## config.mk

```make
export PLATFORM = asap7
export DESIGN_NAME = sid_sched
export DESIGN_NICKNAME = d
export VERILOG_FILES = /design/src/rtl/sid_pkg.sv /design/src/rtl/sid_ms_tick.sv /design/src/rtl/sid_sched.sv
export SDC_FILE = /design/constraint.sdc
export NUM_CORES = 1
export LEC_CHECK = 0
export BUFFER_PORTS_ARGS = -buffer_cell BUFx2_ASAP7_75t_R
export CORE_ASPECT_RATIO = 2
export CORE_MARGIN = 1
export CORE_UTILIZATION = 50
export CORNER = BC
export DETAILED_ROUTE_END_ITERATION = 12
export GPL_ROUTABILITY_DRIVEN = 1
export PLACE_DENSITY = 0.75
export RECOVER_POWER = 100
export SYNTH_ARGS = -nofsm -noshare
export SYNTH_HDL_FRONTEND = slang
export SYNTH_HIERARCHICAL = 1
export SYNTH_MINIMUM_KEEP_SIZE = 0
export SYNTH_SLANG_ARGS = --single-unit
```

## constraint.sdc

```tcl
# times in ps, capacitances in fF
create_clock -name clk -period 205 [get_ports clk]
set_input_delay 0 -clock clk [delete_from_list [all_inputs] [get_ports clk]]
set_output_delay 0 -clock clk [all_outputs]
set_load 1 [all_outputs]
```

## src/rtl/sid_pkg.sv

```systemverilog
// Shared types and default timing constants for the SID voice/filter scheduler.
package sid;

   localparam int unsigned CYCLE_W  = 5;
   localparam int unsigned FCYCLE_W = 4;
   localparam int unsigned US_W     = 10;
   localparam int unsigned CNT_W    = 8;

   typedef logic [CYCLE_W-1:0]  cycle_t;
   typedef logic [FCYCLE_W-1:0] fcycle_t;

   localparam cycle_t  VOICE_LAST_CYCLE   = CYCLE_W'(18);
   localparam cycle_t  FILTER_START_CYCLE = CYCLE_W'(6);
   localparam fcycle_t FILTER_IDLE_A      = FCYCLE_W'(4);
   localparam fcycle_t FILTER_IDLE_B      = FCYCLE_W'(5);

   // Saturating increment for the overrun counter.
   function automatic logic [CNT_W-1:0] sat_inc(input logic [CNT_W-1:0] v);
      return (v == '1) ? v : v + CNT_W'(1);
   endfunction

endpackage

```

## src/rtl/sid_ms_tick.sv

```systemverilog
// Frame counter producing the ~1 kHz tick: one count per frame start, tick at the top count.
module sid_ms_tick
   import sid::*;
(
   input  logic clk,
   input  logic res_n,
   input  logic adv,
   output logic tick_ms
);

   logic [US_W-1:0] count_us;

   always_ff @(posedge clk or negedge res_n) begin
      if (!res_n) begin
         count_us <= '0;
      end else if (adv) begin
         count_us <= count_us + US_W'(1);
      end
   end

   assign tick_ms = (count_us == '1);

endmodule

```

## src/rtl/sid_sched.sv

```systemverilog
// SID pipeline scheduler: voice and filter cycle counters restarted by phi2 falls,
// with overrun detection for falls that land mid-frame.
module sid_sched
   import sid::*;
#(
   parameter cycle_t  VOICE_LAST   = VOICE_LAST_CYCLE,
   parameter cycle_t  FILTER_START = FILTER_START_CYCLE,
   parameter fcycle_t IDLE_A       = FILTER_IDLE_A,
   parameter fcycle_t IDLE_B       = FILTER_IDLE_B
)
(
   input  logic             clk,
   input  logic             res_n,
   input  logic             phi2,
   input  logic             ovr_clr,
   output cycle_t           voice_cycle,
   output fcycle_t          filter_cycle,
   output logic             voice_idle,
   output logic             frame_start,
   output logic             tick_ms,
   output logic             overrun,
   output logic [CNT_W-1:0] ovr_cnt
);

   logic   phi2_prev;
   logic   fall;
   logic   ovr_event;
   logic   frame_adv;
   cycle_t vcount;

   assign fall        = phi2_prev & ~phi2;
   assign voice_idle  = (filter_cycle == IDLE_A) || (filter_cycle == IDLE_B);
   assign voice_cycle = voice_idle ? '0 : vcount;
   assign frame_adv   = (voice_cycle == CYCLE_W'(1));
   // A restart is only legal while idle or on the last voice cycle.
   assign ovr_event   = fall && (vcount != '0) && (vcount != VOICE_LAST);

   always_ff @(posedge clk or negedge res_n) begin
      if (!res_n) begin
         phi2_prev   <= 1'b0;
         frame_start <= 1'b0;
      end else begin
         phi2_prev   <= phi2;
         frame_start <= fall;
      end
   end

   always_ff @(posedge clk or negedge res_n) begin
      if (!res_n) begin
         vcount <= '0;
      end else if (fall) begin
         vcount <= CYCLE_W'(1);
      end else if (vcount == VOICE_LAST) begin
         vcount <= '0;
      end else if ((vcount != '0) && !voice_idle) begin
         vcount <= vcount + CYCLE_W'(1);
      end
   end

   // Filter pipeline free-runs once started and stops only after wrapping to 0.
   always_ff @(posedge clk or negedge res_n) begin
      if (!res_n) begin
         filter_cycle <= '0;
      end else if ((voice_cycle == FILTER_START) || (filter_cycle != '0)) begin
         filter_cycle <= filter_cycle + FCYCLE_W'(1);
      end
   end

   // Clear takes effect first, so a simultaneous event leaves a count of one.
   always_ff @(posedge clk or negedge res_n) begin
      if (!res_n) begin
         overrun <= 1'b0;
         ovr_cnt <= '0;
      end else if (ovr_event) begin
         overrun <= 1'b1;
         ovr_cnt <= ovr_clr ? CNT_W'(1) : sat_inc(ovr_cnt);
      end else if (ovr_clr) begin
         overrun <= 1'b0;
         ovr_cnt <= '0;
      end
   end

   sid_ms_tick u_ms_tick (
      .clk     (clk),
      .res_n   (res_n),
      .adv     (frame_adv),
      .tick_ms (tick_ms)
   );

endmodule

```

# Yosys cells after proc, flatten, opt, wreduce, memory -nomap -nowiden
# Cells that the tools add are included.
totals:
  ff_bits: 30
  elab_cells: 43
  in_bits: 4
classes:
  reduce_logical: 11
  bitwise_logic: 2
  n_eq_ne: 9
  n_mux: 10
  add_sub_neg: 4
ops:
  columns: ["cell", "n"]
  rows:
  - ["two-way mux 8 bit", 4]
  - ["two-way mux 5 bit", 4]
  - ["adder 10 x 1 -> 10 bit, second input constant", 1]
  - ["== test 10 bit, second input constant", 1]
  - ["adder 8 x 1 -> 8 bit, second input constant", 1]
  - ["== test 4 x 3 -> 1 bit, second input constant", 2]
  - ["== test 8 bit, second input constant", 1]
  - ["adder 5 x 1 -> 5 bit, second input constant", 1]
  - ["== test 5 x 1 -> 1 bit, second input constant", 1]
  - ["== test 5 x 3 -> 1 bit, second input constant", 1]
  - ["== test 5 bit, second input constant", 1]
  - ["inequality test 5 bit, second input constant", 1]
  - ["nonzero test 5 bit", 1]
  - ["adder 4 x 1 -> 4 bit, second input constant", 1]
  - ["nonzero test 4 bit", 1]
  - ["logical AND 1 bit", 3]
  - ["nonzero test 3 bit", 1]
  - ["logical OR 1 bit", 2]
  - ["two-way mux 1 bit", 2]
  - ["inequality test 2 bit, second input constant", 1]
  - ["AND reduction 2 bit", 1]
  - ["nonzero test 2 bit", 1]
  - ["AND 1 bit", 1]
  - ["logical NOT 1 bit", 1]
  - ["inverter 1 bit", 1]

# Longest topological paths before layout
# Gate-level depths: netlist of run 1.
depth:
  word_depth: 7
  mapped_depth: 7

# Hierarchy
# Netlist of run 1, hierarchy kept.
by_module_without_submodules:
  columns: ["module", "cells_each", "seq_area_each_um2", "n_inst", "area_each_um2"]
  rows:
  - ["sid_sched", 122, 7.582, 1, 16.884]
  - ["sid_ms_tick", 35, 3.791, 1, 6.780]

# Worst setup path after synthesis of run 1
# Ideal clock, no wire load.
synth_path:
  path_kind: "register -> register"
  start: "register filter_cycle[1]"
  end: "register u_ms_tick.count_us[5]"
  path_slack_ps: -28.7
  arrival_ps: 219.1
  period_less_slack_ps: 233.7
  path_stages_with_launch: 8
  setup_ps: 14.7
  cell_sequence: "DFFASRHQNx1 -> NAND2x2 -> OA21x2 -> BUFx2 -> AND5x1 -> INVx2 -> OR3x4 -> XOR2x2"
synth_between:
  elab_chain_len: 4
synth_lines:
  columns: ["element", "line_no", "text"]
  rows:
  - ["from (decl)", "sid_sched.sv:17", "output fcycle_t filter_cycle,"]
  - ["from (signal assigned)", "sid_sched.sv:65", "filter_cycle <= filter_cycle + FCYCLE_W'(1);"]
  - ["== test 4 x 3 -> 1 bit", "sid_sched.sv:32", "assign voice_idle = (filter_cycle == IDLE_A) || (filter_cycle == IDLE_B);"]
  - ["logical OR 1 bit (*)", "sid_sched.sv:32", null]
  - ["two-way mux 5 bit (*)", "sid_sched.sv:33", "assign voice_cycle = voice_idle ? '0 : vcount;"]
  - ["via voice_cycle[0]", "sid_sched.sv:16", "output cycle_t voice_cycle,"]
  - ["== test 5 x 1 -> 1 bit (*)", "sid_sched.sv:34", "assign frame_adv = (voice_cycle == CYCLE_W'(1));"]
  - ["via frame_adv", "sid_sched.sv:28", "logic frame_adv;"]
  - ["to (signal assigned)", "sid_ms_tick.sv:17", "count_us <= count_us + US_W'(1);"]
  - ["to (decl)", "sid_ms_tick.sv:11", "logic [US_W-1:0] count_us;"]
# The timed path passes the listed nets; every way through them passes the cells marked *.
# A chain may end at the register's enable or synchronous reset.

# Worst setup path after layout of run 1
layout_path:
  start: "register filter_cycle[1]"
  end: "register u_ms_tick.count_us[7]"
layout_between:
  elab_chain_len: 4
layout_lines:
  columns: ["element", "line_no"]
  rows:
  - ["== test 4 x 3 -> 1 bit", "sid_sched.sv:32"]
  - ["logical OR 1 bit (*)", "sid_sched.sv:32"]
  - ["two-way mux 5 bit (*)", "sid_sched.sv:33"]
  - ["== test 5 x 1 -> 1 bit (*)", "sid_sched.sv:34"]
  - ["via frame_adv", "sid_sched.sv:28"]
# Marks and branches as above.

==> impl_metrics.yaml, run 1 <==
run_status:
  outcome: "complete, no violations"
power_and_ir_drop:
  ir_drop_v: 0.01059
  p_int_uw: 585.9
  p_comb_share_pct: 48.3
  power_frac_clock_pct: 17.8
  seqPwrFrac_pct: 33.9
  switchingPower_uw: 362.7
  p_leak_uw: 0.01458
  switching_share_pct: 38.23
  p_per_area_nw_per_um2: 30840
timing:
  worst_clock_skew_ps: 2.732
  rsz0062_at_grt: "false"
  relSlewSlack_pct: 69.28
  max_freq_ghz: 5.123
  slew_viol_final: 0
  min_period_ps: 195.2
  whs_ps: 9.594
  setup-violations-final: 0
  hold_viol_final: 0
  worst_slew_pin_slew_ps: 98.30
  worst_slack_ps: 9.791
  finalCritPeriodShare_pct: 95.22
die:
  die_h_um: 11.73
  coreArea_um2: 45.42
  die_area_um2: 80.50
  die_w_um: 6.864
  placementRows: 35
  io_pins: 25
  start_util_pct: 52.10
placed_design:
  numPortBuffers: 24
  routabilityCongestion: 0.5616
  pre_cts_ws_ps: 3.621
  place_hpwl_um: 343.8
  post-place-cells: 282
clock_tree:
  clock_path_buffers: 2
  cts_tree: "done"
  cts_made_buffers: 5
  clockRootBuffer: "BUFx2"
  insertion_delay_ps: 37
  h-tree-depth: 2
  clkTransAtPathRegs_ps: 21
  clkSinkCount: 30
finish:
  final_cell_mix: "48 x BUFx2, 30 x DFFASRHQNx1, 30 x TIEHIx1, 23 x INVx1, 10 x NOR2x1"
  drive_gt1_share_pct: 39.74
  final_core_util_pct: 67.74
  area_delta_synth_final_pct: 30.01
  fin_cells: 304
  final_common_cell: "BUFx2"
  final_nets: 237
  num_antenna_cells: 0
worst_setup_path:
  startpoint: "filter_cycle[1]"
  timing.rr.start: "filter_cycle[1]"
  crit_path_max_fanout: 9
  worstPathArrival_ps: 219
  cp_cell_sequence: "NAND2x2 > OA21x2 > AND5x2 > INVx3 > OR5x1 > XOR2x2"
  critical_path.slowest_cell: "DFFASRHQNx1"
  critical_path_buf_inv_count: 1
  path_class: "reg -> reg"
  worstSetupEndpointType: "flop"
  critical_path.max_stage_delay_ps: 51
  start_kind: "flop"
  worstPathRequired_ps: 229
  path_delay_family: "simple AND/OR/NAND/NOR gates"
  ff2ff_setup_slack_ps: 10
worst_hold_path:
  min_from: "phi2"
  hp-class: "in -> reg"
detailed_routing:
  drt_iter0_markers: 46
  via_count: 1692
  via_per_inst: 5.566
  wirelength_um: 446
  wl_per_cell_um: 1.467
  drc_errors: 0
  ant_nets: 0
  dr.pass1.iters: 2
global_routing:
  grt_max_degree: 31
  grt_remaining_overflow: 0
  grt_use_total_pct: 7.097
  grt_pass1_wl_um: 742
  grt_pass1_vias: 1676
synth:
  synth_top_area_cell: "DFFASRHQNx1"
  yosysSeqAreaShare_pct: 48.06
  synth_cell_types: 33
  async_reset_ff_share_pct: 100.0
  ys_warn_count: 33
  syn_inst: 157
  synth_flop_cell: "DFFASRHQNx1"
  syn_avg_cell_area_um2: 0.1507
  ys_ff_latch: 30
  yosysTopAreaCellShare_pct: 48.06
  syn_area_um2: 23.66
  synth_area_leaders: "DFFASRHQNx1 48%, XOR2x2 5.4%, INVx1 4.3%, OR4x1 3.9%, AOI21x1 3.5%"
job:
  maxCapViolCount: 0
-- tightest hold or removal path, stage by stage --
cell and delay, ps:
BUFx2 10, BUFx2 12, BUFx2 12, BUFx2 12
BUFx2 12
-- what timing repair did --
action                                  4_1_cts  5_1_grt
setup buffers                                 1        2
hold buffers                                 11        0
endpoints found under the hold margin        42        0
gates cloned                                  0        0
gates resized for setup                       0        0
endpoints found under the setup margin        1        3
pin swaps                                     0        1
-- state kept, by name, indices dropped and copies added (netlist names) --
signal and cells:
filter_cycle 4, frame_start 1, overrun 1, ovr_cnt 8
phi2_prev 1, u_ms_tick/count_us 10, vcount 5
-- power groups by stage --
stage          registers [µW]  clock network [µW]  logic, µW
2_1_floorplan             324                   0        360
3_3_place_gp              327                   0        443
3_5_place_dp              330                   0        449
4_1_cts                   323                 170        462
5_1_grt                   326                 175        477
6_report                  322                 169        458
-- layer usage --
layer  vias up  routed length, µm  GRT usage, %
M4          21                 24         2.272
M1         650                  -             -
M2         947                141         11.91
M5           0                 14         2.496
M3          74                266         17.35
M7           -                  0             0
M6           0                  0             0
-- synthesized netlist by cell type, types with 3 or more instances --
library cell and count:
AND2x2 6, AND3x1 6, AND5x1 3, AO21x1 7, AOI21x1 7, DFFASRHQNx1 30, INVx1 23, NOR2x1 9
OA21x2 4, OAI21x1 5, OR2x2 3, OR3x1 4, OR4x1 9, OR4x2 5, XNOR2x2 4, XOR2x2 8
-- per-stage QoR --
| step | setup TNS, ps | total power [µW] | cell area, µm² |
|---|---|---|---|
| 5_1_grt | 0 | 978.3 | 30.76 |
| 2_1_floorplan | -42.77 | 684.3 | 25.15 |
| 4_1_cts | 0 | 955.3 | 30.76 |
| 6_report | 0 | 948.6 | 30.76 |
| 3_3_place_gp | 0 | 770.1 | 29.03 |
| 3_5_place_dp | 0 | 779.4 | 29.03 |
-- final timing paths --
path                                         end  depth (start not counted)
min                                    phi2_prev                          5
max in group asynchronous                overrun                          4
min reg2reg                              overrun                          2
max                        u_ms_tick/count_us[7]                          6
min in group asynchronous  u_ms_tick/count_us[3]                          4
max reg2reg                u_ms_tick/count_us[7]                          6
-- cell families after synthesis --
kind of cell    after synthesis  synth area share, %
xor+xnor                     13                8.872
buf+inv                      29                6.778
flops                        30                48.06
compound gates               27                12.08
other cells                   2               0.3697
simple gates                 56                23.84
-- layout make-up --
class                           instances  area, µm²
Fill cell                             256      14.65
Timing Repair Buffer                   46      3.412
Tie cell                               30      1.312
Clock buffer                            8     0.8456
Tap cell                               70      2.041
Sequential cell                        30      11.37
Multi-Input combinational cell         96      10.70
Inverter                               24      1.079
No activity file was read; power rests on OpenSTA's default activity.
==> run 2: changes to the inputs <==
Settings changed: CELL_PAD_IN_SITES_DETAIL_PLACEMENT set to 1, CELL_PAD_IN_SITES_GLOBAL_PLACEMENT set to 2, CORE_UTILIZATION 50 to 35, PLACE_DENSITY 0.75 to unset, PLACE_DENSITY_LB_ADDON set to 0.1.
==> impl_metrics.yaml, run 2 (synthesis gave the netlist of run 1 again) <==
timing:
  relSlewSlack_pct: 69.45
  finalCritPeriodShare_pct: 95.64
  min_period_ps: 196.1
  whs_ps: 6.779
  rsz0062_at_grt: "false"
  worst_clock_skew_ps: 2.147
  max_freq_ghz: 5.101
  slew_viol_final: 0
  setup-violations-final: 0
  worst_slew_pin_slew_ps: 97.77
  hold_viol_final: 0
worst_setup_path:
  path_class: "reg -> reg"
  critical_path.slowest_cell: "DFFASRHQNx1"
  critical_path_buf_inv_count: 1
  worstSetupEndpointType: "flop"
  worstPathArrival_ps: 223
  critical_path.max_stage_delay_ps: 49
  rr_worst_depth: 6
  cp_num_cells: 6
  crit_path_max_fanout: 9
  cp_cell_sequence: "NAND2x2 > OA21x2 > AND5x2 > INVx4 > OR5x1 > XOR2x2"
  start_kind: "flop"
  path_delay_family: "simple AND/OR/NAND/NOR gates"
  worstPathRequired_ps: 232
  ff2ff_setup_slack_ps: 9
clock_tree:
  clockRootBuffer: "BUFx4"
  h-tree-depth: 2
  clock_path_buffers: 2
  cts_made_buffers: 5
  clkTransAtPathRegs_ps: 15
  cts_tree: "done"
  insertion_delay_ps: 40
  clkSinkCount: 30
detailed_routing:
  wirelength_um: 476
  drt_iter0_markers: 14
  wl_per_cell_um: 1.488
  ant_nets: 0
  via_per_inst: 5.006
  drc_errors: 0
  via_count: 1602
  dr.pass1.iters: 2
finish:
  area_delta_synth_final_pct: 33.15
  drive_gt1_share_pct: 40.25
  largest_register_ffs: 10
  fin_cells: 320
  final_nets: 239
  fill_cells: 462
  final_common_cell: "BUFx2"
  final_cell_mix: "43 x BUFx2, 30 x DFFASRHQNx1, 30 x TIEHIx1, 23 x INVx1, 10 x NOR2x1"
  num_antenna_cells: 0
  top_regs: "u_ms_tick/count_us: 10 flops, ovr_cnt: 8 flops, vcount: 5 flops"
  largest_register: "u_ms_tick/count_us"
die:
  start_util_pct: 36.11
  placementRows: 42
  die_w_um: 7.814
  coreArea_um2: 65.52
  die_h_um: 13.63
  io_pins: 25
  die_area_um2: 106.5
global_routing:
  grt_remaining_overflow: 0
  grt_pass1_vias: 1704
  grt_use_total_pct: 6.016
  grt_pass1_wl_um: 788
  grt_max_degree: 31
power_and_ir_drop:
  p_leak_uw: 0.01496
  ir_drop_v: 0.01311
  seqPwrFrac_pct: 32.3
  p_comb_share_pct: 48.1
  p_int_uw: 625.2
  p_per_area_nw_per_um2: 31440
  switching_share_pct: 36.89
  switchingPower_uw: 365.5
  power_frac_clock_pct: 19.6
worst_hold_path:
  hp-class: "in -> reg"
  whs_path_depth: 5
placed_design:
  numPortBuffers: 24
  routabilityCongestion: 0.5397
  post-place-cells: 297
  place_hpwl_um: 358.6
run_status:
  outcome: "complete, no violations"
job:
  maxCapViolCount: 0
==> run 2: cell count changes in the layout (fill, tap and decap cells not counted), sizes merged <==
cell / previous run / this run
BUF: 54 / 56
==> run 2: power groups by stage <==
stage,clock [µW],sequential (µW),combinational (µW)
finish,194,320,476
global route,206,325,501
CTS,199,322,466
detailed placement,0,326,459
global placement,0,323,455
floorplan,0,324,360
==> run 2: per-stage QoR <==
| step | setup slack [ps] | util (%) | instance area, µm² | power, µW | TNS, ps |
|---|---|---|---|---|---|
| after floorplan | -8.863 | - | 25.15 | 684.3 | -42.77 |
| after global placement | 8.731 | 45.06 | 29.52 | 778.4 | 0 |
| after detailed placement | 6.040 | 45.06 | 29.52 | 785.8 | 0 |
| after CTS | 2.453 | 47.80 | 31.32 | 986.7 | 0 |
| after global routing | 3.859 | 48.09 | 31.51 | 1032 | 0 |
| final | 8.947 | 48.09 | 31.51 | 990.7 | 0 |
==> run 2: final cells by class <==
type | count | area (µm²) | area share, %
repair buffers | 48 | 3.587 | 11.38
inverters | 24 | 1.094 | 3.471
multi-input cells | 96 | 10.70 | 33.97
well taps | 84 | 2.449 | 7.774
clock buffers | 8 | 0.9914 | 3.147
flip-flops and latches | 30 | 11.37 | 36.09
tie cells | 30 | 1.312 | 4.165
==> run 2: worst min-delay path, cell delays in order <==
cell   delay [ps]
BUFx2          10
BUFx2          12
BUFx2          12
BUFx2          12
BUFx2          13
==> run 2: worst paths after layout <==
check,to,from
setup / recovery,u_ms_tick/count_us[7],filter_cycle[1]
hold / removal,phi2_prev,phi2
setup reg to reg,u_ms_tick/count_us[7],filter_cycle[1]
hold reg to reg,overrun,overrun
max in group asynchronous,ovr_cnt[4],res_n
min in group asynchronous,u_ms_tick/count_us[2],res_n
==> run 2: what timing repair did <==
| item | in CTS | in global routing |
|---|---|---|
| gates resized for setup | 0 | 1 |
| hold buffers | 11 | 0 |
| setup buffers | 0 | 4 |
| endpoints found under the hold margin | 43 | 0 |
| setup endpoints to repair | 0 | 5 |
==> run 2: per-layer routing <==
layer | up-vias | wire (µm) | share of wire, % | GRT usage, %
M1 | 654 | - | - | -
M2 | 889 | 154 | 32 | 9.842
M3 | 46 | 275 | 58 | 14.28
M4 | 13 | 32 | 6.7 | 2.482
M5 | 0 | 13 | 2.7 | 2.325
M6 | 0 | 0 | 0 | 0
M7 | - | 0 | 0 | 0
==> run 3: changes to the inputs <==
Settings changed: REMOVE_ABC_BUFFERS set to 1.
==> impl_metrics.yaml, run 3 (synthesis gave the netlist of run 1 again) <==
placed_design:
  place_hpwl_um: 373
  numPortBuffers: 24
  routabilityCongestion: 0.5278
global_routing:
  grt_remaining_overflow: 0
  grt_use_total_pct: 6.255
  grt_pass1_wl_um: 809
  grt_max_degree: 31
  grt_pass1_vias: 1721
clock_tree:
  clkSinkCount: 30
  h-tree-depth: 2
  clockRootBuffer: "BUFx4"
  clkTransAtPathRegs_ps: 15
  cts_made_buffers: 5
  cts_tree: "done"
  insertion_delay_ps: 41
  clock_path_buffers: 2
power_and_ir_drop:
  ir_drop_v: 0.009735
  p_comb_share_pct: 51.0
  power_frac_clock_pct: 15.9
  total_power_uw: 946.2
  p_leak_uw: 0.01467
  switchingPower_uw: 368.9
  switching_share_pct: 38.98
  seqPwrFrac_pct: 33.1
  p_per_area_nw_per_um2: 30260
  p_int_uw: 577.3
detailed_routing:
  drt_iter0_markers: 13
  wl_per_cell_um: 1.526
  via_per_inst: 5.171
  drc_errors: 0
  ant_nets: 0
  via_count: 1660
  dr.pass1.iters: 2
  wirelength_um: 490
timing:
  finalCritPeriodShare_pct: 96.69
  worst_clock_skew_ps: 2.329
  rsz0062_at_grt: "false"
  max_freq_ghz: 5.045
  hold_viol_final: 0
  worst_slew_pin_slew_ps: 101.0
  whs_ps: 5.676
  setup-violations-final: 0
  slew_viol_final: 0
  min_period_ps: 198.2
  relSlewSlack_pct: 68.44
finish:
  largest_register: "u_ms_tick/count_us"
  final_nets: 240
  fill_cells: 482
  final_cell_mix: "44 x BUFx2, 30 x DFFASRHQNx1, 30 x TIEHIx1, 24 x INVx1, 10 x NOR2x1"
  final_common_cell: "BUFx2"
  top_regs: "u_ms_tick/count_us: 10 flops, ovr_cnt: 8 flops, vcount: 5 flops"
  area_delta_synth_final_pct: 32.16
  final_core_util_pct: 47.73
  drive_gt1_share_pct: 40.08
  num_antenna_cells: 0
  largest_register_ffs: 10
run_status:
  outcome: "complete, no violations"
die:
  die_area_um2: 106.5
  die_w_um: 7.814
  placementRows: 42
  start_util_pct: 36.11
  die_h_um: 13.63
  coreArea_um2: 65.52
  io_pins: 25
worst_setup_path:
  worstPathArrival_ps: 226
  start_kind: "flop"
  cp_cell_sequence: "NAND2x2 > OA21x2 > AND5x2 > INVx1 > OR4x2 > XOR2x2"
  critical_path_buf_inv_count: 1
  worstPathRequired_ps: 232
  worstSetupEndpointType: "flop"
  path_delay_family: "simple AND/OR/NAND/NOR gates"
  critical_path.slowest_cell: "DFFASRHQNx1"
  crit_path_max_fanout: 4
  path_class: "reg -> reg"
  critical_path.max_stage_delay_ps: 49
job:
  maxCapViolCount: 0
worst_hold_path:
  hp-class: "in -> reg"
==> run 3: cell count changes in the layout (fill, tap and decap cells not counted) <==
| cell | delta |
|---|---|
| BUFx12 | -1 |
| BUFx2 | +1 |
| BUFx8 | -1 |
| INVx1 | +1 |
| INVx3 | +2 |
| INVx4 | -1 |
==> run 3: tightest hold or removal path: cells and delay by family <==
family / cells / cell delay [ps]
buffers and inverters: 5 / 59
==> run 3: power by group through the flow <==
stage / Sequential, µW / Combinational, µW / Clock (µW)
2_1_floorplan: 346 / 298 / 0
3_3_place_gp: 315 / 475 / 0
3_5_place_dp: 317 / 483 / 0
4_1_cts: 314 / 505 / 154
5_1_grt: 318 / 509 / 161
6_report: 313 / 483 / 151
==> run 3: final timing paths <==
check                                 from  depth (start not counted)                    end  slack, ps
max                        filter_cycle[3]                          6  u_ms_tick/count_us[9]          7
min                                   phi2                          5              phi2_prev          6
max reg2reg                filter_cycle[3]                          6  u_ms_tick/count_us[9]          7
min reg2reg                     ovr_cnt[4]                          1             ovr_cnt[4]         49
max in group asynchronous            res_n                          4        filter_cycle[0]        173
min in group asynchronous            res_n                          4  u_ms_tick/count_us[1]          9
==> run 3: what timing repair did <==
action,CTS,global route
hold endpoints to repair,43,0
hold buffers,11,0
gates resized for setup,3,0
setup buffers,1,0
setup endpoints to repair,7,0
==> run 3: through the flow <==
stage | worst slack [ps] | TNS (ps) | instances | cell area, µm²
2_1_floorplan | -17.57 | -102.2 | 180 | 24.35
3_3_place_gp | -4.414 | -14.52 | 300 | 29.60
3_5_place_dp | -7.403 | -32.50 | 300 | 29.60
4_1_cts | 4.283 | 0 | 321 | 31.46
5_1_grt | 1.986 | 0 | 321 | 31.27
6_report | 6.791 | 0 | 321 | 31.27
==> run 3: area by class of cell <==
| type | instances | area, µm² | share of cell area [%] |
|---|---|---|---|
| Multi-Input combinational cell | 96 | 10.70 | 34.22 |
| Tie cell | 30 | 1.312 | 4.196 |
| Timing Repair inverter | 1 | 0.04374 | 0.1399 |
| Timing Repair Buffer | 48 | 3.587 | 11.47 |
| Sequential cell | 30 | 11.37 | 36.36 |
| Clock inverter | 1 | 0.07290 | 0.2331 |
| Tap cell | 84 | 2.449 | 7.832 |
| Inverter | 24 | 1.079 | 3.450 |
| Clock buffer | 7 | 0.6561 | 2.098 |
==> run 3: routing by layer <==
| metal | part of all wire (%) | wire (µm) | vias up | track usage [%] |
|---|---|---|---|---|
| M2 | 32 | 159 | 942 | 10.50 |
| M7 | 0 | 0 | - | 0 |
| M1 | - | - | 656 | - |
| M4 | 5.9 | 29 | 13 | 2.522 |
| M6 | 0 | 0 | 0 | 0 |
| M5 | 2.9 | 14 | 0 | 2.403 |
| M3 | 59 | 288 | 49 | 14.69 |
